===== src/rtl/act_stream_if.sv =====
// Stream bundle for act_stream: input beats, activated output beats, runtime
// activation controls and the per-frame zero-lane statistic.
interface act_stream_if #(
    parameter int BIT_REP     = 8,
    parameter int LANES       = 4,
    parameter int FRAME_BEATS = 64
);
    localparam int DATA_W = LANES * BIT_REP;
    localparam int STAT_W = $clog2(FRAME_BEATS * LANES + 1);

    logic [1:0]         mode;
    logic [BIT_REP-1:0] clamp_max;
    logic               in_valid;
    logic               in_ready;
    logic [DATA_W-1:0]  in_data;
    logic               out_valid;
    logic               out_ready;
    logic [DATA_W-1:0]  out_data;
    logic               out_last;
    logic [STAT_W-1:0]  stat_zero;
    logic               stat_valid;

    // Upstream producer / downstream consumer side.
    modport master (
        output mode, clamp_max, in_valid, in_data, out_ready,
        input  in_ready, out_valid, out_data, out_last, stat_zero, stat_valid
    );

    // Activation unit side.
    modport slave (
        input  mode, clamp_max, in_valid, in_data, out_ready,
        output in_ready, out_valid, out_data, out_last, stat_zero, stat_valid
    );
endinterface


===== src/rtl/act_stream.sv =====
// Two-stage streaming activation unit (pass/ReLU/leaky/clamp) with frame tracking.
// Optional zero-lane frame statistics are compiled in when ACT_STATS_EN is defined.
module act_stream #(
    parameter int BIT_REP     = 8,
    parameter int LANES       = 4,
    parameter int FRAME_BEATS = 64,
    parameter int LEAK_SHIFT  = 3
) (
    input logic         clk,
    input logic         rst,
    act_stream_if.slave bus
);
    localparam int DATA_W = LANES * BIT_REP;
    localparam int STAT_W = $clog2(FRAME_BEATS * LANES + 1);
    localparam int CNT_W  = $clog2(FRAME_BEATS);
    localparam logic [CNT_W-1:0]          LAST_BEAT = CNT_W'(FRAME_BEATS - 1);
    localparam logic signed [BIT_REP-1:0] ZERO      = '0;

    typedef enum logic [1:0] {
        MODE_PASS  = 2'd0,
        MODE_RELU  = 2'd1,
        MODE_LEAKY = 2'd2,
        MODE_CLAMP = 2'd3
    } act_mode_e;

    function automatic logic [BIT_REP-1:0] activate(
        input logic signed [BIT_REP-1:0] x,
        input act_mode_e                 md,
        input logic signed [BIT_REP-1:0] cmax
    );
        logic signed [BIT_REP-1:0] y;
        y = x;
        case (md)
            MODE_PASS:  y = x;
            MODE_RELU:  y = (x > ZERO) ? x : ZERO;
            MODE_LEAKY: y = x[BIT_REP-1] ? (x >>> LEAK_SHIFT) : x;
            MODE_CLAMP: begin
                if (cmax <= ZERO || x <= ZERO) y = ZERO;
                else if (x > cmax)             y = cmax;
                else                           y = x;
            end
        endcase
        return y;
    endfunction

    logic                      stall;
    logic                      in_hs;
    logic                      frame_start;

    logic [CNT_W-1:0]          cnt_q, cnt_d;
    act_mode_e                 mode_lat_q, mode_lat_d;
    logic [BIT_REP-1:0]        clamp_lat_q, clamp_lat_d;

    logic                      s1_valid_q, s1_valid_d;
    logic                      s1_last_q, s1_last_d;
    logic [DATA_W-1:0]         s1_data_q, s1_data_d;
    act_mode_e                 s1_mode_q, s1_mode_d;
    logic [BIT_REP-1:0]        s1_clamp_q, s1_clamp_d;

    logic                      out_valid_q, out_valid_d;
    logic                      out_last_q, out_last_d;
    logic [DATA_W-1:0]         out_data_q, out_data_d;

    assign stall        = out_valid_q & ~bus.out_ready;
    assign in_hs        = bus.in_valid & ~stall;
    assign frame_start  = (cnt_q == '0);
    assign bus.in_ready = ~stall;

    // NOTE: every _d gets a hold default before any branch; a missed path would infer a latch.
    always_comb begin
        cnt_d       = cnt_q;
        mode_lat_d  = mode_lat_q;
        clamp_lat_d = clamp_lat_q;
        s1_valid_d  = s1_valid_q;
        s1_last_d   = s1_last_q;
        s1_data_d   = s1_data_q;
        s1_mode_d   = s1_mode_q;
        s1_clamp_d  = s1_clamp_q;
        out_valid_d = out_valid_q;
        out_last_d  = out_last_q;
        out_data_d  = out_data_q;

        if (in_hs) begin
            cnt_d = (cnt_q == LAST_BEAT) ? '0 : cnt_q + 1'b1;
            if (frame_start) begin
                mode_lat_d  = act_mode_e'(bus.mode);
                clamp_lat_d = bus.clamp_max;
            end
        end

        if (!stall) begin
            s1_valid_d  = bus.in_valid;
            s1_last_d   = (cnt_q == LAST_BEAT);
            s1_data_d   = bus.in_data;
            // Beat 0 runs with the live controls; the rest of the frame uses the latched copy.
            s1_mode_d   = frame_start ? act_mode_e'(bus.mode) : mode_lat_q;
            s1_clamp_d  = frame_start ? bus.clamp_max : clamp_lat_q;
            out_valid_d = s1_valid_q;
            out_last_d  = s1_valid_q & s1_last_q;
            if (s1_valid_q) begin
                for (int i = 0; i < LANES; i++) begin
                    out_data_d[i*BIT_REP +: BIT_REP] =
                        activate(s1_data_q[i*BIT_REP +: BIT_REP], s1_mode_q, s1_clamp_q);
                end
            end
        end
    end

    // NOTE: state registers take <= only; the blocking = stays in the combinational block above.
    always_ff @(posedge clk) begin
        if (rst) begin
            cnt_q       <= '0;
            mode_lat_q  <= MODE_PASS;
            clamp_lat_q <= '0;
            s1_valid_q  <= 1'b0;
            s1_last_q   <= 1'b0;
            out_valid_q <= 1'b0;
            out_last_q  <= 1'b0;
            out_data_q  <= '0;
        end else begin
            cnt_q       <= cnt_d;
            mode_lat_q  <= mode_lat_d;
            clamp_lat_q <= clamp_lat_d;
            s1_valid_q  <= s1_valid_d;
            s1_last_q   <= s1_last_d;
            out_valid_q <= out_valid_d;
            out_last_q  <= out_last_d;
            out_data_q  <= out_data_d;
        end
    end

    // NOTE: S1 payload needs no reset; s1_valid_q masks it until a real beat lands.
    always_ff @(posedge clk) begin
        s1_data_q  <= s1_data_d;
        s1_mode_q  <= s1_mode_d;
        s1_clamp_q <= s1_clamp_d;
    end

    assign bus.out_valid = out_valid_q;
    assign bus.out_last  = out_last_q;
    assign bus.out_data  = out_data_q;

`ifdef ACT_STATS_EN
    logic [STAT_W-1:0] acc_q, acc_d;
    logic [STAT_W-1:0] stat_zero_q, stat_zero_d;
    logic              stat_valid_q, stat_valid_d;
    logic [STAT_W-1:0] beat_zeros;

    always_comb begin
        beat_zeros = '0;
        for (int i = 0; i < LANES; i++) begin
            if (out_data_q[i*BIT_REP +: BIT_REP] == '0) beat_zeros = beat_zeros + 1'b1;
        end
        acc_d        = acc_q;
        stat_zero_d  = stat_zero_q;
        stat_valid_d = 1'b0;
        if (out_valid_q && bus.out_ready) begin
            if (out_last_q) begin
                stat_zero_d  = acc_q + beat_zeros;
                stat_valid_d = 1'b1;
                acc_d        = '0;
            end else begin
                acc_d = acc_q + beat_zeros;
            end
        end
    end

    always_ff @(posedge clk) begin
        if (rst) begin
            acc_q        <= '0;
            stat_zero_q  <= '0;
            stat_valid_q <= 1'b0;
        end else begin
            acc_q        <= acc_d;
            stat_zero_q  <= stat_zero_d;
            stat_valid_q <= stat_valid_d;
        end
    end

    assign bus.stat_zero  = stat_zero_q;
    assign bus.stat_valid = stat_valid_q;
`else
    assign bus.stat_zero  = '0;
    assign bus.stat_valid = 1'b0;
`endif

endmodule

===== src/flat_wrapper.sv =====
// flat-port wrapper written by rule: the top's interface ports become plain ports
module act_stream_flat 
#(
    parameter int BIT_REP     = 8,
    parameter int LANES       = 4,
    parameter int FRAME_BEATS = 64,
    parameter int LEAK_SHIFT  = 3
)
  (clk, rst, bus_mode, bus_clamp_max, bus_in_valid, bus_in_data, bus_out_ready, bus_in_ready, bus_out_valid, bus_out_data, bus_out_last, bus_stat_zero, bus_stat_valid);
  act_stream_if #(.BIT_REP(BIT_REP), .LANES(LANES), .FRAME_BEATS(FRAME_BEATS)) bus_i ();
  input logic clk;
  input logic rst;
  input wire logic [$bits(bus_i.mode)-1:0] bus_mode;
  input wire logic [$bits(bus_i.clamp_max)-1:0] bus_clamp_max;
  input wire logic [$bits(bus_i.in_valid)-1:0] bus_in_valid;
  input wire logic [$bits(bus_i.in_data)-1:0] bus_in_data;
  input wire logic [$bits(bus_i.out_ready)-1:0] bus_out_ready;
  output wire logic [$bits(bus_i.in_ready)-1:0] bus_in_ready;
  output wire logic [$bits(bus_i.out_valid)-1:0] bus_out_valid;
  output wire logic [$bits(bus_i.out_data)-1:0] bus_out_data;
  output wire logic [$bits(bus_i.out_last)-1:0] bus_out_last;
  output wire logic [$bits(bus_i.stat_zero)-1:0] bus_stat_zero;
  output wire logic [$bits(bus_i.stat_valid)-1:0] bus_stat_valid;
  assign bus_i.mode = bus_mode;
  assign bus_i.clamp_max = bus_clamp_max;
  assign bus_i.in_valid = bus_in_valid;
  assign bus_i.in_data = bus_in_data;
  assign bus_i.out_ready = bus_out_ready;
  assign bus_in_ready = bus_i.in_ready;
  assign bus_out_valid = bus_i.out_valid;
  assign bus_out_data = bus_i.out_data;
  assign bus_out_last = bus_i.out_last;
  assign bus_stat_zero = bus_i.stat_zero;
  assign bus_stat_valid = bus_i.stat_valid;
  act_stream #(.BIT_REP(BIT_REP), .LANES(LANES), .FRAME_BEATS(FRAME_BEATS), .LEAK_SHIFT(LEAK_SHIFT)) u_core (.clk(clk), .rst(rst), .bus(bus_i));
endmodule

===== config.mk =====
export PLATFORM = asap7
export DESIGN_NAME = act_stream_flat
export DESIGN_NICKNAME = d
export VERILOG_FILES = /design/src/rtl/act_stream_if.sv /design/src/rtl/act_stream.sv /design/src/flat_wrapper.sv
export SDC_FILE = /design/constraint.sdc
export NUM_CORES = 1
export LEC_CHECK = 0
export BUFFER_PORTS_ARGS = -buffer_cell BUFx4_ASAP7_75t_R
export CAP_MARGIN = 5
export CORE_ASPECT_RATIO = 0.7
export CORE_MARGIN = 0.5
export CORE_UTILIZATION = 55
export CORNER = WC
export DETAILED_ROUTE_END_ITERATION = 8
export PLACE_DENSITY = 0.76
export SYNTH_ARGS = -nofsm -noshare
export SYNTH_HDL_FRONTEND = slang
export SYNTH_SLANG_ARGS = --single-unit

===== constraint.sdc =====
# times in ps, capacitances in fF
create_clock -name clk -period 635 [get_ports clk]
set_clock_uncertainty 20 [all_clocks]
set_input_delay 31.75 -clock clk [delete_from_list [all_inputs] [get_ports clk]]
set_output_delay 31.75 -clock clk [all_outputs]
set_load 10 [all_outputs]

==> report_table.html, run 1 <==
<table>
<tr><th>Metric</th><th>Value</th></tr>
<tr><th colspan="2">Pwr</th></tr>
<tr><td>Sw Ratio</td><td>~36%</td></tr>
<tr><td>Power per standard cell area</td><td>4230 nW/um2</td></tr>
<tr><td>Total internal power</td><td>0.000274 W</td></tr>
<tr><td>Static leakage</td><td>roughly 1300 nW</td></tr>
<tr><td>Relative contribution of sequential cells to total power</td><td>about two fifths</td></tr>
<tr><td>IR drop worst, VDD</td><td>~1.6 mV</td></tr>
<tr><td>Switching pwr</td><td>0.000155 W</td></tr>
<tr><td>Clk network pwr share</td><td>around 22%</td></tr>
<tr><td>Combinational power share</td><td>approximately two fifths</td></tr>
<tr><th colspan="2">Flow run</th></tr>
<tr><td>Max-cap check violation count</td><td>0</td></tr>
<tr><th colspan="2">Setup path</th></tr>
<tr><td>RR Startpoint</td><td>u_core.s1_clamp_q[6]</td></tr>
<tr><td>Stage delay of the slowest cell on the critical path</td><td>approximately 120 ps</td></tr>
<tr><td>Crit Path Class</td><td>reg -&gt; reg</td></tr>
<tr><td>Worst path cell trace</td><td>BUFx2 -&gt; AND4x1 -&gt; AND4x1 -&gt; OR3x1 -&gt; OR3x1 -&gt; OR2x2 -&gt; AO21x1 -&gt; AO21x1 -&gt; AOI21x1</td></tr>
<tr><td>Signal arrival time at the worst endpoint</td><td>between 600 and 700 ps</td></tr>
<tr><td>Crit Path Max Fanout</td><td>7</td></tr>
<tr><td>Type of element launching the critical path</td><td>flop</td></tr>
<tr><td>Worst path bufs/invs</td><td>1</td></tr>
<tr><td>Cells on worst reg2reg path</td><td>9</td></tr>
<tr><td>Endpoint class of the critical path</td><td>flop</td></tr>
<tr><td>CP top delay family</td><td>simple AND/OR/NAND/NOR gates</td></tr>
<tr><td>Required @ worst endpoint</td><td>around 690 ps</td></tr>
<tr><td>Slack of the worst reg-to-reg path</td><td>roughly 46 ps</td></tr>
<tr><td>Capture point of the worst reg-to-reg path</td><td>u_core.bus.out_data[29]</td></tr>
<tr><td>Cell at the slowest stage of the critical path</td><td>DFFHQNx1_ASAP7_75t_R</td></tr>
<tr><th colspan="2">Placement</th></tr>
<tr><td>RD Place Congestion</td><td>just over 0.6</td></tr>
<tr><td>Port buffer count</td><td>80</td></tr>
<tr><td>Area of placed instances</td><td>92.4 um2</td></tr>
<tr><td>Cell total after placement</td><td>~800</td></tr>
<tr><td>Total half-perimeter wirelength after legalization and detailed placement</td><td>between 1 and 1.5 mm</td></tr>
<tr><th colspan="2">STA</th></tr>
<tr><td>Setup TNS Final</td><td>0 ps</td></tr>
<tr><td>Final min period</td><td>between 500 and 600 ps</td></tr>
<tr><td>Worst rel slew slack</td><td>around 16%</td></tr>
<tr><td>Least-Margin Pin Slew</td><td>between 200 and 300 ps</td></tr>
<tr><td>Worst hold slack</td><td>just under 1 ps</td></tr>
<tr><td>Number of pins exceeding their max-slew limit in the final report</td><td>0</td></tr>
<tr><td>Final Hold Viols</td><td>0</td></tr>
<tr><td>RSZ-0062 raised after global routing</td><td>no</td></tr>
<tr><td>FMAX</td><td>1700 MHz</td></tr>
<tr><td>Final setup violation count</td><td>0</td></tr>
<tr><td>Fin crit share</td><td>92.7%</td></tr>
<tr><th colspan="2">Clock network</th></tr>
<tr><td>Clk sink count</td><td>94</td></tr>
<tr><td>Clock tree from TritonCTS</td><td>done</td></tr>
<tr><td>CTS clk-pin slew, worst paths</td><td>49 ps</td></tr>
<tr><td>Level count of the clock H-tree</td><td>3</td></tr>
<tr><td>CTS Buf Count</td><td>9</td></tr>
<tr><td>Max clock buf depth</td><td>2</td></tr>
<tr><td>CTS resizes</td><td>0</td></tr>
<tr><td>Clock root cell</td><td>BUFx4_ASAP7_75t_R</td></tr>
<tr><td>Source-to-sink clock delay at the later pin of the worst-skew pair</td><td>a little over 100 ps</td></tr>
<tr><th colspan="2">Synthesis</th></tr>
<tr><td>Count of different cell masters after synthesis</td><td>41</td></tr>
<tr><td>Number of synthesis warnings</td><td>1</td></tr>
<tr><td>Total of flip-flops plus latches after synthesis</td><td>94</td></tr>
<tr><td>Top post-synthesis cells by count</td><td>DFFHQNx1_ASAP7_75t_R (94), INVx1_ASAP7_75t_R (81), AO21x1_ASAP7_75t_R (68)</td></tr>
<tr><td>Netlist area before placement</td><td>86.7 um2</td></tr>
<tr><td>Synthesized instance count</td><td>slightly above 700</td></tr>
<tr><td>Share of the synthesized area in the top cell type</td><td>31.6%</td></tr>
<tr><td>Yosys top cell by area</td><td>DFFHQNx1_ASAP7_75t_R</td></tr>
<tr><td>Top area cells in the synthesized netlist</td><td>DFFHQNx1_ASAP7_75t_R (32%), OA211x2_ASAP7_75t_R (7.4%), AO21x1_ASAP7_75t_R (6.9%)</td></tr>
<tr><td>Fraction of synthesis flops using an asynchronous set or reset pin</td><td>0%</td></tr>
<tr><td>Part of the Yosys area used for sequential elements</td><td>between 30% and 40%</td></tr>
<tr><td>Most numerous cell in the Yosys netlist</td><td>DFFHQNx1_ASAP7_75t_R</td></tr>
<tr><td>Syn avg cell area</td><td>between 0.1 and 0.15 um2</td></tr>
<tr><td>Ys flop type</td><td>DFFHQNx1_ASAP7_75t_R</td></tr>
<tr><th colspan="2">Drt</th></tr>
<tr><td>1st-iter DRT viols</td><td>216</td></tr>
<tr><td>Vias per std cell</td><td>around 7.6</td></tr>
<tr><td>Post-route antenna net violation count</td><td>0</td></tr>
<tr><td>Routed wire length per instance</td><td>~2.1 um</td></tr>
<tr><td>Initial DRT Pass Iterations</td><td>4</td></tr>
<tr><td>Residual DRC</td><td>0</td></tr>
<tr><td>Final routed wirelength across all metal layers</td><td>~2.0 mm</td></tr>
<tr><td>Total number of vias</td><td>between 7000 and 8000</td></tr>
<tr><th colspan="2">Die</th></tr>
<tr><td>Ports placed on the boundary</td><td>91</td></tr>
<tr><td>DIE AREA</td><td>approximately 180 um2</td></tr>
<tr><td>Number of placement rows</td><td>38</td></tr>
<tr><td>Width of the die</td><td>16.0 um</td></tr>
<tr><td>Initial cell density of the core</td><td>56.5%</td></tr>
<tr><td>Floorplan die height</td><td>11.5 um</td></tr>
<tr><td>Core Box Area</td><td>approximately 150 um2</td></tr>
<tr><th colspan="2">Min path</th></tr>
<tr><td>End point of the worst hold path</td><td>u_core.cnt_q[3]</td></tr>
<tr><td>Min-Delay Path Depth</td><td>3</td></tr>
<tr><td>HP Class</td><td>in -&gt; reg</td></tr>
<tr><td>Startpoint of the worst hold path</td><td>bus_in_valid</td></tr>
<tr><th colspan="2">Finish</th></tr>
<tr><td>Area of all placed cells without fillers</td><td>just over 100 um2</td></tr>
<tr><td>Nets@finish</td><td>900</td></tr>
<tr><td>Area growth from synthesis to layout</td><td>17.2%</td></tr>
<tr><td>Non-Filler Instances</td><td>935</td></tr>
<tr><td>Number of fill cells in the layout</td><td>797</td></tr>
<tr><td>Ant. Diodes</td><td>0</td></tr>
<tr><td>Share of final-layout standard cells stronger than drive strength 1</td><td>between 40% and 50%</td></tr>
<tr><th colspan="2">GRT</th></tr>
<tr><td>Vias in the first global route</td><td>between 6000 and 7000</td></tr>
<tr><td>Global-route total usage across every layer</td><td>12.9%</td></tr>
<tr><td>Global-route wire length before repair</td><td>3.11 mm</td></tr>
<tr><td>Largest net degree at the start of global routing</td><td>49</td></tr>
<tr><td>Total grt overflow</td><td>0</td></tr>
<tr><th colspan="2">Status</th></tr>
<tr><td>Outcome</td><td>finished, final reports clean</td></tr>
</table>
==> metal layers <==
| metal | track usage (%) | vias up | wire length, um |
|---|---|---|---|
| M1 | - | 2709 | - |
| M2 | 31.9 | 3671 | 740 |
| M3 | 24.3 | 610 | 903 |
| M4 | 4.55 | 74 | 275 |
| M5 | 2.74 | 4 | 48 |
| M6 | 0 | 2 | 0 |
| M7 | 0 | - | 0 |
==> cell families (layout without fill, tap and decap cells) <==
group,Yosys count,after routing,synth area share [%]
other,1,10,0.0505
adder cells (fa/ha/maj),1,1,0.151
AO/OA/AOI/OAI,258,258,33.6
flip-flops,94,94,31.6
buffers and inverters,161,295,11.9
AND/OR/NAND/NOR,180,180,18.8
XOR/XNOR,21,21,3.94
==> metrics by stage <==
step                setup slack, ps  utilization [%]  total power [W]
floorplan                       129                -         0.000310
global placement               75.8             60.2         0.000327
detailed placement             63.5             60.2         0.000329
CTS                            53.9             65.8         0.000428
global route                   36.6             66.2         0.000440
finish                         46.2             66.2         0.000430
==> power groups by stage <==
stage | Sequential [W] | Clock [W] | Combinational, W
after global placement | 0.000172 | 0 | 0.000155
after detailed placement | 0.000173 | 0 | 0.000156
after CTS | 0.000167 | 0.0000966 | 0.000164
after floorplan | 0.000166 | 0 | 0.000143
after global routing | 0.000168 | 0.000100 | 0.000172
final | 0.000168 | 0.0000961 | 0.000166
==> placed cells by master (no fill, tap or decap), types with 19 or more instances in the layout <==
master and n:
AND2x2_ASAP7_75t_R 50, BUFx4_ASAP7_75t_R 89, BUFx2_ASAP7_75t_R 113, NAND2x1_ASAP7_75t_R 50, DFFHQNx1_ASAP7_75t_R 94, AO21x1_ASAP7_75t_R 68, OA21x2_ASAP7_75t_R 43, OA211x2_ASAP7_75t_R 55
AND3x1_ASAP7_75t_R 19, INVx1_ASAP7_75t_R 80, AOI21x1_ASAP7_75t_R 25
==> layout make-up <==
| type | count | area, um2 | area share, % |
|---|---|---|---|
| multi-input combinational | 460 | 49.0 | 48.2 |
| sequential | 94 | 27.4 | 27.0 |
| timing repair buffer | 197 | 16.8 | 16.5 |
| inverter | 82 | 3.62 | 3.56 |
| tap | 76 | 2.22 | 2.18 |
| clock buffer | 12 | 1.76 | 1.74 |
| tie | 10 | 0.437 | 0.430 |
| clock inverter | 4 | 0.394 | 0.387 |
==> worst min-delay path, cell delays in order <==
cell	delay (ps)
BUFx4_ASAP7_75t_R	27
NAND2x1_ASAP7_75t_R	30
OA211x2_ASAP7_75t_R	58
==> flip-flops by register name (all words and copies together), names as in the netlist <==
signal / cells
u_core.bus.out_data: 32
u_core.s1_data_q: 32
u_core.clamp_lat_q: 8
u_core.s1_clamp_q: 8
u_core.cnt_q: 6
u_core.mode_lat_q: 2
u_core.s1_mode_q: 2
u_core.bus.out_last: 1
u_core.bus.out_valid: 1
u_core.s1_last_q: 1
u_core.s1_valid_q: 1
==> what timing repair did <==
action | in CTS | in global routing
hold buffers | 88 | 9
endpoints found under the hold margin | 68 | 9
setup buffers | 0 | 0
==> worst max path at each step <==
stage | slack [ps] | cells after the start | startpoint | endpoint
2_1_floorplan | 129 | 10 | u_core.s1_clamp_q[7] | u_core.bus.out_data[30]
3_3_place_gp | 76 | 7 | u_core.s1_clamp_q[5] | u_core.bus.out_data[12]
3_5_place_dp | 64 | 9 | u_core.s1_clamp_q[6] | u_core.bus.out_data[29]
4_1_cts | 54 | 9 | u_core.s1_clamp_q[6] | u_core.bus.out_data[29]
5_1_grt | 37 | 9 | u_core.s1_clamp_q[6] | u_core.bus.out_data[26]
6_report | 46 | 9 | u_core.s1_clamp_q[6] | u_core.bus.out_data[29]
(Power assumes the default switching activity.)
==> inputs of run 2 (changes only) <==
--- a/config.mk
+++ b/config.mk
@@ -5,12 +5,13 @@
 export SDC_FILE = /design/constraint.sdc
 export NUM_CORES = 1
 export LEC_CHECK = 0
-export BUFFER_PORTS_ARGS = -buffer_cell BUFx4_ASAP7_75t_R
+export BUFFER_PORTS_ARGS = -buffer_cell BUFx2_ASAP7_75t_R
 export CAP_MARGIN = 5
 export CORE_ASPECT_RATIO = 0.7
 export CORE_MARGIN = 0.5
 export CORE_UTILIZATION = 55
 export CORNER = WC
+export CTS_CLUSTER_SIZE = 25
 export DETAILED_ROUTE_END_ITERATION = 8
 export PLACE_DENSITY = 0.76
 export SYNTH_ARGS = -nofsm -noshare
==> run 2 against run 1 <==
Against the previous run:
- critical path depth shrank 2
- wire length fell by 1.4%
- fmax rose by 0.86%
- die area unchanged
- worst setup slack better by 5.0 ps
- non-clock buffer count increased by 23
- first-iteration DRC count shrank 4.6%
- via count rose by 1.0%
- sequential cell count stayed put
- global-route usage about the same
- combinational power about the same
==> report_table.html, run 2 (synthesis gave the netlist of run 1 again) <==
<table>
<tr><th>Metric</th><th>Value</th></tr>
<tr><th colspan="2">Clock network</th></tr>
<tr><td>Number of setup buffers added after CTS</td><td>0 (unchanged)</td></tr>
<tr><td>Clock root cell</td><td>BUFx4_ASAP7_75t_R</td></tr>
<tr><td>Level count of the clock H-tree</td><td>3 (unchanged)</td></tr>
<tr><td>Source-to-sink clock delay at the later pin of the worst-skew pair</td><td>102 ps (about the same)</td></tr>
<tr><td>CTS resizes</td><td>0 (unchanged)</td></tr>
<tr><td>CTS Buf Count</td><td>9 (unchanged)</td></tr>
<tr><td>Hold Buf Count CTS</td><td>119 (+35%)</td></tr>
<tr><td>Max clock buf depth</td><td>2 (unchanged)</td></tr>
<tr><td>Clock tree from TritonCTS</td><td>done</td></tr>
<tr><td>Clk sink count</td><td>94 (unchanged)</td></tr>
<tr><td>CTS clk-pin slew, worst paths</td><td>49 ps (about the same)</td></tr>
<tr><th colspan="2">Min path</th></tr>
<tr><td>End point of the worst hold path</td><td>u_core.bus.out_valid</td></tr>
<tr><td>HP Class</td><td>in -&gt; reg</td></tr>
<tr><td>Min-Delay Path Depth</td><td>3 (unchanged)</td></tr>
<tr><td>Startpoint of the worst hold path</td><td>rst</td></tr>
<tr><th colspan="2">STA</th></tr>
<tr><td>Number of pins exceeding their max-slew limit in the final report</td><td>0 (unchanged)</td></tr>
<tr><td>Least-Margin Pin Slew</td><td>264 ps (-5.45 ps)</td></tr>
<tr><td>RSZ-0062 raised after global routing</td><td>no</td></tr>
<tr><td>Final min period</td><td>584 ps (-5.05 ps)</td></tr>
<tr><td>Setup TNS Final</td><td>0 ps (unchanged)</td></tr>
<tr><td>Fin crit share</td><td>91.9% (-0.79 points)</td></tr>
<tr><td>Final Hold Viols</td><td>0 (unchanged)</td></tr>
<tr><td>Worst hold slack</td><td>4.51 ps (+3.52 ps)</td></tr>
<tr><td>FMAX</td><td>1710 MHz (+0.86%)</td></tr>
<tr><td>Final setup violation count</td><td>0 (unchanged)</td></tr>
<tr><td>Worst rel slew slack</td><td>17.4% (+1.7 points)</td></tr>
<tr><th colspan="2">Pwr</th></tr>
<tr><td>Sw Ratio</td><td>38.3% (+2.3 points)</td></tr>
<tr><td>IR drop worst, VDD</td><td>1.46 mV (-11%)</td></tr>
<tr><td>Power per standard cell area</td><td>4080 nW/um2 (-3.7%)</td></tr>
<tr><td>Combinational power share</td><td>40.1% (+1.4 points)</td></tr>
<tr><td>Switching pwr</td><td>0.000158 W (+2.0%)</td></tr>
<tr><td>Total internal power</td><td>0.000253 W (-7.6%)</td></tr>
<tr><td>Clk network pwr share</td><td>19.6% (-2.8 points)</td></tr>
<tr><td>Static leakage</td><td>1180 nW (-5.9%)</td></tr>
<tr><td>Relative contribution of sequential cells to total power</td><td>40.4% (+1.4 points)</td></tr>
<tr><th colspan="2">Placement</th></tr>
<tr><td>Port buffer count</td><td>80 (unchanged)</td></tr>
<tr><td>Total half-perimeter wirelength after legalization and detailed placement</td><td>1.37 mm (-1.6%)</td></tr>
<tr><td>Area of placed instances</td><td>90.0 um2 (-2.6%)</td></tr>
<tr><td>Cell total after placement</td><td>821 (-0.12%)</td></tr>
<tr><td>RD Place Congestion</td><td>0.625 (+2.7%)</td></tr>
<tr><th colspan="2">Setup path</th></tr>
<tr><td>Crit Path Class</td><td>reg -&gt; reg</td></tr>
<tr><td>Required @ worst endpoint</td><td>695 ps (+6 ps)</td></tr>
<tr><td>Cells on worst reg2reg path</td><td>7 (-2)</td></tr>
<tr><td>Crit Path Max Fanout</td><td>11 (+4)</td></tr>
<tr><td>Endpoint class of the critical path</td><td>flop</td></tr>
<tr><td>Capture point of the worst reg-to-reg path</td><td>u_core.bus.out_data[12]</td></tr>
<tr><td>RR Startpoint</td><td>u_core.s1_clamp_q[5]</td></tr>
<tr><td>Type of element launching the critical path</td><td>flop</td></tr>
<tr><td>Slack of the worst reg-to-reg path</td><td>51 ps (+5 ps)</td></tr>
<tr><td>Signal arrival time at the worst endpoint</td><td>644 ps (about the same)</td></tr>
<tr><th colspan="2">Finish</th></tr>
<tr><td>Total area of sequential cells</td><td>27.4 um2 (unchanged)</td></tr>
<tr><td>Nets@finish</td><td>923 (+2.6%)</td></tr>
<tr><td>Share of final-layout standard cells stronger than drive strength 1</td><td>48.2% (+1.4 points)</td></tr>
<tr><td>Area growth from synthesis to layout</td><td>16.6%</td></tr>
<tr><td>Final core utilization</td><td>65.9% (-0.34 points)</td></tr>
<tr><td>Highest-count cells in the layout ignoring fill and taps</td><td>BUFx2_ASAP7_75t_R (216), DFFHQNx1_ASAP7_75t_R (94), INVx1_ASAP7_75t_R (80)</td></tr>
<tr><td>Leading cell type in the layout, fill and taps excluded</td><td>BUFx2_ASAP7_75t_R</td></tr>
<tr><td>Ant. Diodes</td><td>0 (unchanged)</td></tr>
<tr><td>Non-Filler Instances</td><td>958 (+2.5%)</td></tr>
<tr><td>Area of all placed cells without fillers</td><td>101 um2 (-0.52%)</td></tr>
<tr><td>Multi-input gate area</td><td>49.0 um2 (unchanged)</td></tr>
<tr><td>Number of fill cells in the layout</td><td>808 (+1.4%)</td></tr>
<tr><th colspan="2">Drt</th></tr>
<tr><td>Initial DRT Pass Iterations</td><td>4 (unchanged)</td></tr>
<tr><td>1st-iter DRT viols</td><td>206 (-4.6%)</td></tr>
<tr><td>Routed wire length per instance</td><td>2.03 um (-3.8%)</td></tr>
<tr><td>Post-route antenna net violation count</td><td>0 (unchanged)</td></tr>
<tr><td>Residual DRC</td><td>0 (unchanged)</td></tr>
<tr><td>Final routed wirelength across all metal layers</td><td>1.94 mm (-1.4%)</td></tr>
<tr><td>Total number of vias</td><td>7141 (+1.0%)</td></tr>
<tr><td>Vias per std cell</td><td>7.45 (-1.4%)</td></tr>
<tr><th colspan="2">GRT</th></tr>
<tr><td>M3 Track Usage GR</td><td>25.7% (+1.4 points)</td></tr>
<tr><td>GR Util M2</td><td>30.6% (-1.2 points)</td></tr>
<tr><td>Vias in the first global route</td><td>6723 (+4.6%)</td></tr>
<tr><td>Routing layer with the top usage in global route</td><td>M2</td></tr>
<tr><td>GR M4 Demand/Resource</td><td>4.72% (+0.17 points)</td></tr>
<tr><td>Global-route wire length before repair</td><td>3.12 mm (+0.16%)</td></tr>
<tr><td>Total grt overflow</td><td>0 (unchanged)</td></tr>
<tr><td>Global-route total usage across every layer</td><td>12.9% (-0.044 points)</td></tr>
<tr><td>Largest net degree at the start of global routing</td><td>49 (unchanged)</td></tr>
<tr><th colspan="2">Die</th></tr>
<tr><td>Initial cell density of the core</td><td>56.5% (unchanged)</td></tr>
<tr><td>Floorplan die height</td><td>11.5 um (unchanged)</td></tr>
<tr><td>Core Box Area</td><td>153 um2 (unchanged)</td></tr>
<tr><td>Number of placement rows</td><td>38 (unchanged)</td></tr>
<tr><td>Width of the die</td><td>16.0 um (unchanged)</td></tr>
<tr><td>Ports placed on the boundary</td><td>91 (unchanged)</td></tr>
<tr><td>DIE AREA</td><td>184 um2 (unchanged)</td></tr>
<tr><th colspan="2">Flow run</th></tr>
<tr><td>Max-cap check violation count</td><td>0 (unchanged)</td></tr>
<tr><th colspan="2">Status</th></tr>
<tr><td>Outcome</td><td>finished, final reports clean</td></tr>
</table>
## run 2: changes by cell type in the layout (fill, tap and decap cells not counted)
cell                      change
BUFx24_ASAP7_75t_R            -1
INVx5_ASAP7_75t_R             -2
CKINVDCx6p67_ASAP7_75t_R      +1
CKINVDCx5p33_ASAP7_75t_R      +2
INVx3_ASAP7_75t_R             +1
BUFx10_ASAP7_75t_R            -2
BUFx4_ASAP7_75t_R            -80
BUFx2_ASAP7_75t_R           +103
BUFx4f_ASAP7_75t_R            +1
## run 2: critical path, cell delays in order (launching register included)
cell                  delay (ps)
DFFHQNx1_ASAP7_75t_R         156
XNOR2x2_ASAP7_75t_R           78
OA211x2_ASAP7_75t_R           56
AND5x1_ASAP7_75t_R            41
OR3x1_ASAP7_75t_R             90
AND2x2_ASAP7_75t_R            54
AOI211x1_ASAP7_75t_R          21
OA211x2_ASAP7_75t_R           45
## run 2: worst max-delay path by stage
stage,start,end,slack (ps),cells after the start
global route,u_core.s1_clamp_q[5],u_core.bus.out_data[12],46,7
finish,u_core.s1_clamp_q[5],u_core.bus.out_data[12],51,7
CTS,u_core.s1_clamp_q[5],u_core.bus.out_data[12],59,7
global placement,u_core.s1_clamp_q[5],u_core.bus.out_data[12],71,7
detailed placement,u_core.s1_clamp_q[5],u_core.bus.out_data[12],67,7
floorplan,u_core.s1_clamp_q[7],u_core.bus.out_data[30],129,10
## run 2: stage by stage
step                      setup WS [ps]  power (W)
after CTS                          59.0   0.000410
after global placement             70.9   0.000322
after detailed placement           67.2   0.000324
after global routing               46.0   0.000423
final                              51.3   0.000412
after floorplan                     129   0.000310
## run 2: power groups by stage
stage	Combinational (W)	Sequential, W	Clock (W)
after floorplan	0.000143	0.000166	0
after global placement	0.000151	0.000171	0
after detailed placement	0.000152	0.000172	0
after CTS	0.000163	0.000166	0.0000811
after global routing	0.000171	0.000167	0.0000851
final	0.000165	0.000166	0.0000807
## run 2: per-layer routing
layer | routed length, um | vias to the layer above
M6 | 6 | 0
M2 | 734 | 3739
M3 | 928 | 575
M4 | 241 | 68
M1 | - | 2755
M7 | 0 | -
M5 | 31 | 4
## run 2: area by class of cell
class / count / share of cell area (%)
Multi-Input combinational cell: 460 / 48.4
Sequential cell: 94 / 27.1
Timing Repair Buffer: 220 / 16.0
Inverter: 82 / 3.58
Tap cell: 76 / 2.19
Clock inverter: 6 / 1.24
Clock buffer: 10 / 1.02
Tie cell: 10 / 0.433
==> inputs of run 3 (changes only) <==
--- a/config.mk
+++ b/config.mk
@@ -7,13 +7,13 @@
 export LEC_CHECK = 0
 export BUFFER_PORTS_ARGS = -buffer_cell BUFx2_ASAP7_75t_R
 export CAP_MARGIN = 5
-export CORE_ASPECT_RATIO = 0.7
 export CORE_MARGIN = 0.5
 export CORE_UTILIZATION = 55
 export CORNER = WC
 export CTS_CLUSTER_SIZE = 25
 export DETAILED_ROUTE_END_ITERATION = 8
 export PLACE_DENSITY = 0.76
+export SLEW_MARGIN = 10
 export SYNTH_ARGS = -nofsm -noshare
 export SYNTH_HDL_FRONTEND = slang
 export SYNTH_SLANG_ARGS = --single-unit
==> run 3 against run 2 <==
Against the previous run:
- combinational power hardly changed
- register-to-register slack gained 4 ps
- largest cell class unchanged
- sequential power about the same
- critical path depth grew 1
- core utilization decreased by 0.71 points
- final cell count grew 1.6%
==> report_table.html, run 3 (synthesis gave the netlist of run 1 again) <==
<table>
<tr><th>Metric</th><th>Value</th></tr>
<tr><th colspan="2">Status</th></tr>
<tr><td>Outcome</td><td>finished, final reports clean</td></tr>
<tr><th colspan="2">STA</th></tr>
<tr><td>Final setup violation count</td><td>0 (unchanged)</td></tr>
<tr><td>Final Hold Viols</td><td>0 (unchanged)</td></tr>
<tr><td>Final min period</td><td>580 ps (-4.03 ps)</td></tr>
<tr><td>RSZ-0062 raised after global routing</td><td>no</td></tr>
<tr><td>FMAX</td><td>1730 MHz (+0.70%)</td></tr>
<tr><td>Least-Margin Pin Slew</td><td>269 ps (+4.70 ps)</td></tr>
<tr><td>Setup TNS Final</td><td>0 ps (unchanged)</td></tr>
<tr><td>Fin crit share</td><td>91.3% (-0.63 points)</td></tr>
<tr><td>Setup slack of the critical path after layout</td><td>55.3 ps (+4.03 ps)</td></tr>
<tr><td>Worst rel slew slack</td><td>16.0% (-1.5 points)</td></tr>
<tr><td>Number of pins exceeding their max-slew limit in the final report</td><td>0 (unchanged)</td></tr>
<tr><th colspan="2">Clock network</th></tr>
<tr><td>CTS clk-pin slew, worst paths</td><td>40 ps (-10 ps)</td></tr>
<tr><td>Clock tree from TritonCTS</td><td>done</td></tr>
<tr><td>Max clock buf depth</td><td>2 (unchanged)</td></tr>
<tr><td>Level count of the clock H-tree</td><td>3 (unchanged)</td></tr>
<tr><td>Clk sink count</td><td>94 (unchanged)</td></tr>
<tr><td>CTS Buf Count</td><td>9 (unchanged)</td></tr>
<tr><td>Source-to-sink clock delay at the later pin of the worst-skew pair</td><td>97 ps (-5 ps)</td></tr>
<tr><td>Clock root cell</td><td>BUFx4_ASAP7_75t_R</td></tr>
<tr><th colspan="2">Setup path</th></tr>
<tr><td>Required @ worst endpoint</td><td>692 ps (-3 ps)</td></tr>
<tr><td>RR Startpoint</td><td>u_core.s1_clamp_q[5]</td></tr>
<tr><td>Crit Path Class</td><td>reg -&gt; reg</td></tr>
<tr><td>Signal arrival time at the worst endpoint</td><td>637 ps (-7 ps)</td></tr>
<tr><td>Crit Path Max Fanout</td><td>11 (unchanged)</td></tr>
<tr><td>Endpoint class of the critical path</td><td>flop</td></tr>
<tr><td>Type of element launching the critical path</td><td>flop</td></tr>
<tr><td>Worst Setup SP</td><td>u_core.s1_clamp_q[5]</td></tr>
<tr><th colspan="2">Finish</th></tr>
<tr><td>Total area of sequential cells</td><td>27.4 um2 (unchanged)</td></tr>
<tr><td>Area growth from synthesis to layout</td><td>16.4%</td></tr>
<tr><td>Ant. Diodes</td><td>0 (unchanged)</td></tr>
<tr><td>Share of final-layout standard cells stronger than drive strength 1</td><td>48.1% (-0.059 points)</td></tr>
<tr><td>Multi-input gate area</td><td>49.0 um2 (unchanged)</td></tr>
<tr><td>Nets@finish</td><td>923 (unchanged)</td></tr>
<tr><td>Number of fill cells in the layout</td><td>814 (+0.74%)</td></tr>
<tr><td>Highest-count cells in the layout ignoring fill and taps</td><td>BUFx2_ASAP7_75t_R (218), DFFHQNx1_ASAP7_75t_R (94), INVx1_ASAP7_75t_R (80)</td></tr>
<tr><td>Leading cell type in the layout, fill and taps excluded</td><td>BUFx2_ASAP7_75t_R</td></tr>
<tr><th colspan="2">Pwr</th></tr>
<tr><td>Static leakage</td><td>1190 nW (about the same)</td></tr>
<tr><td>IR drop worst, VDD</td><td>1.17 mV (-20%)</td></tr>
<tr><td>Power per standard cell area</td><td>4090 nW/um2 (+0.30%)</td></tr>
<tr><th colspan="2">Drt</th></tr>
<tr><td>Residual DRC</td><td>0 (unchanged)</td></tr>
<tr><td>Total number of vias</td><td>7157 (+0.22%)</td></tr>
<tr><td>Final routed wirelength across all metal layers</td><td>1.90 mm (-2.1%)</td></tr>
<tr><td>Post-route antenna net violation count</td><td>0 (unchanged)</td></tr>
<tr><td>Vias per std cell</td><td>7.36 (-1.3%)</td></tr>
<tr><td>Routed wire length per instance</td><td>1.95 um (-3.6%)</td></tr>
<tr><td>1st-iter DRT viols</td><td>122 (-41%)</td></tr>
<tr><td>M2 wire length</td><td>694 um (-5.4%)</td></tr>
<tr><td>M3 Wirelength</td><td>972 um (+4.7%)</td></tr>
<tr><td>Initial DRT Pass Iterations</td><td>4 (unchanged)</td></tr>
<tr><td>M4 routed WL</td><td>174 um (-28%)</td></tr>
<tr><th colspan="2">Die</th></tr>
<tr><td>DIE AREA</td><td>184 um2 (-0.22%)</td></tr>
<tr><td>Width of the die</td><td>13.6 um (-15%)</td></tr>
<tr><td>Initial cell density of the core</td><td>56.0% (-0.53 points)</td></tr>
<tr><td>Core Box Area</td><td>155 um2 (+0.95%)</td></tr>
<tr><td>Ports placed on the boundary</td><td>91 (unchanged)</td></tr>
<tr><td>Number of placement rows</td><td>46 (+21%)</td></tr>
<tr><td>Floorplan die height</td><td>13.6 um (+18%)</td></tr>
<tr><th colspan="2">Placement</th></tr>
<tr><td>Port buffer count</td><td>80 (unchanged)</td></tr>
<tr><td>Minimum setup slack after placement</td><td>63.4 ps (-3.82 ps)</td></tr>
<tr><td>Total half-perimeter wirelength after legalization and detailed placement</td><td>1.32 mm (-3.7%)</td></tr>
<tr><td>RD Place Congestion</td><td>0.562 (-10%)</td></tr>
<tr><th colspan="2">GRT</th></tr>
<tr><td>Global-route total usage across every layer</td><td>12.9% (-0.030 points)</td></tr>
<tr><td>Vias in the first global route</td><td>6651 (-1.1%)</td></tr>
<tr><td>Total grt overflow</td><td>0 (unchanged)</td></tr>
<tr><td>Largest net degree at the start of global routing</td><td>49 (unchanged)</td></tr>
<tr><td>Global-route wire length before repair</td><td>3.04 mm (-2.5%)</td></tr>
<tr><th colspan="2">Min path</th></tr>
<tr><td>Startpoint of the worst hold path</td><td>bus_clamp_max[6]</td></tr>
<tr><td>HP Class</td><td>in -&gt; reg</td></tr>
<tr><th colspan="2">Flow run</th></tr>
<tr><td>Max-cap check violation count</td><td>0 (unchanged)</td></tr>
</table>
## run 3: per-layer routing
layer	track usage [%]	up-vias	share of wire [%]
M1	-	2753	-
M2	28.6	3806	37
M3	27.4	512	51
M4	2.36	84	9.2
M5	3.78	2	3.2
M6	0	0	0
M7	0	-	0
## run 3: final cells by class
cell class,count,share of cell area [%]
inverters,82,3.58
clock inverters,2,0.144
clock buffers,13,1.55
tie cells,10,0.433
well taps,92,2.66
flip-flops and latches,94,27.2
repair buffers,220,16.0
multi-input cells,460,48.5
## run 3: through the flow
stage,std cells,cell area [um2],total power [W],util [%],hold WS [ps]
detailed placement,839,90.6,0.000323,58.5,50.5
CTS,973,101,0.000411,65.2,0.574
global route,973,101,0.000423,65.2,0.148
global placement,839,90.6,0.000322,58.5,50.0
floorplan,725,87.1,0.000310,-,24.5
finish,973,101,0.000413,65.2,4.36
## run 3: repair_timing
item | 4_1_cts | 5_1_grt
setup endpoints to repair | 0 | 0
hold buffers | 119 | 0
endpoints found under the hold margin | 63 | 0
setup buffers | 0 | 0
resized for setup | 0 | 0
## run 3: worst max-delay path, cell delays in order (launching register included)
cell and delay, ps:
DFFHQNx1_ASAP7_75t_R 154, XNOR2x2_ASAP7_75t_R 78, OA211x2_ASAP7_75t_R 56, INVx1_ASAP7_75t_R 19, OA31x2_ASAP7_75t_R 48, OR3x1_ASAP7_75t_R 76
NAND2x1_ASAP7_75t_R 25, OA211x2_ASAP7_75t_R 63, NOR2x1_ASAP7_75t_R 19
## run 3: report_power, final
group	total (W)	leakage [nW]	switching (W)	internal [W]
clock	0.0000816	29.2	0.0000457	0.0000358
combinational	0.000165	886	0.0000897	0.0000741
sequential	0.000166	271	0.0000142	0.000152
## run 3: path summary, 6_finish.rpt
kind | end | cells past startpoint | slack [ps]
worst min-delay path | u_core.s1_clamp_q[6] | 5 | 4
worst max register to register | u_core.bus.out_data[11] | 8 | 55
worst max-delay path | u_core.bus.out_data[11] | 8 | 55
worst min register to register | u_core.s1_clamp_q[1] | 1 | 73
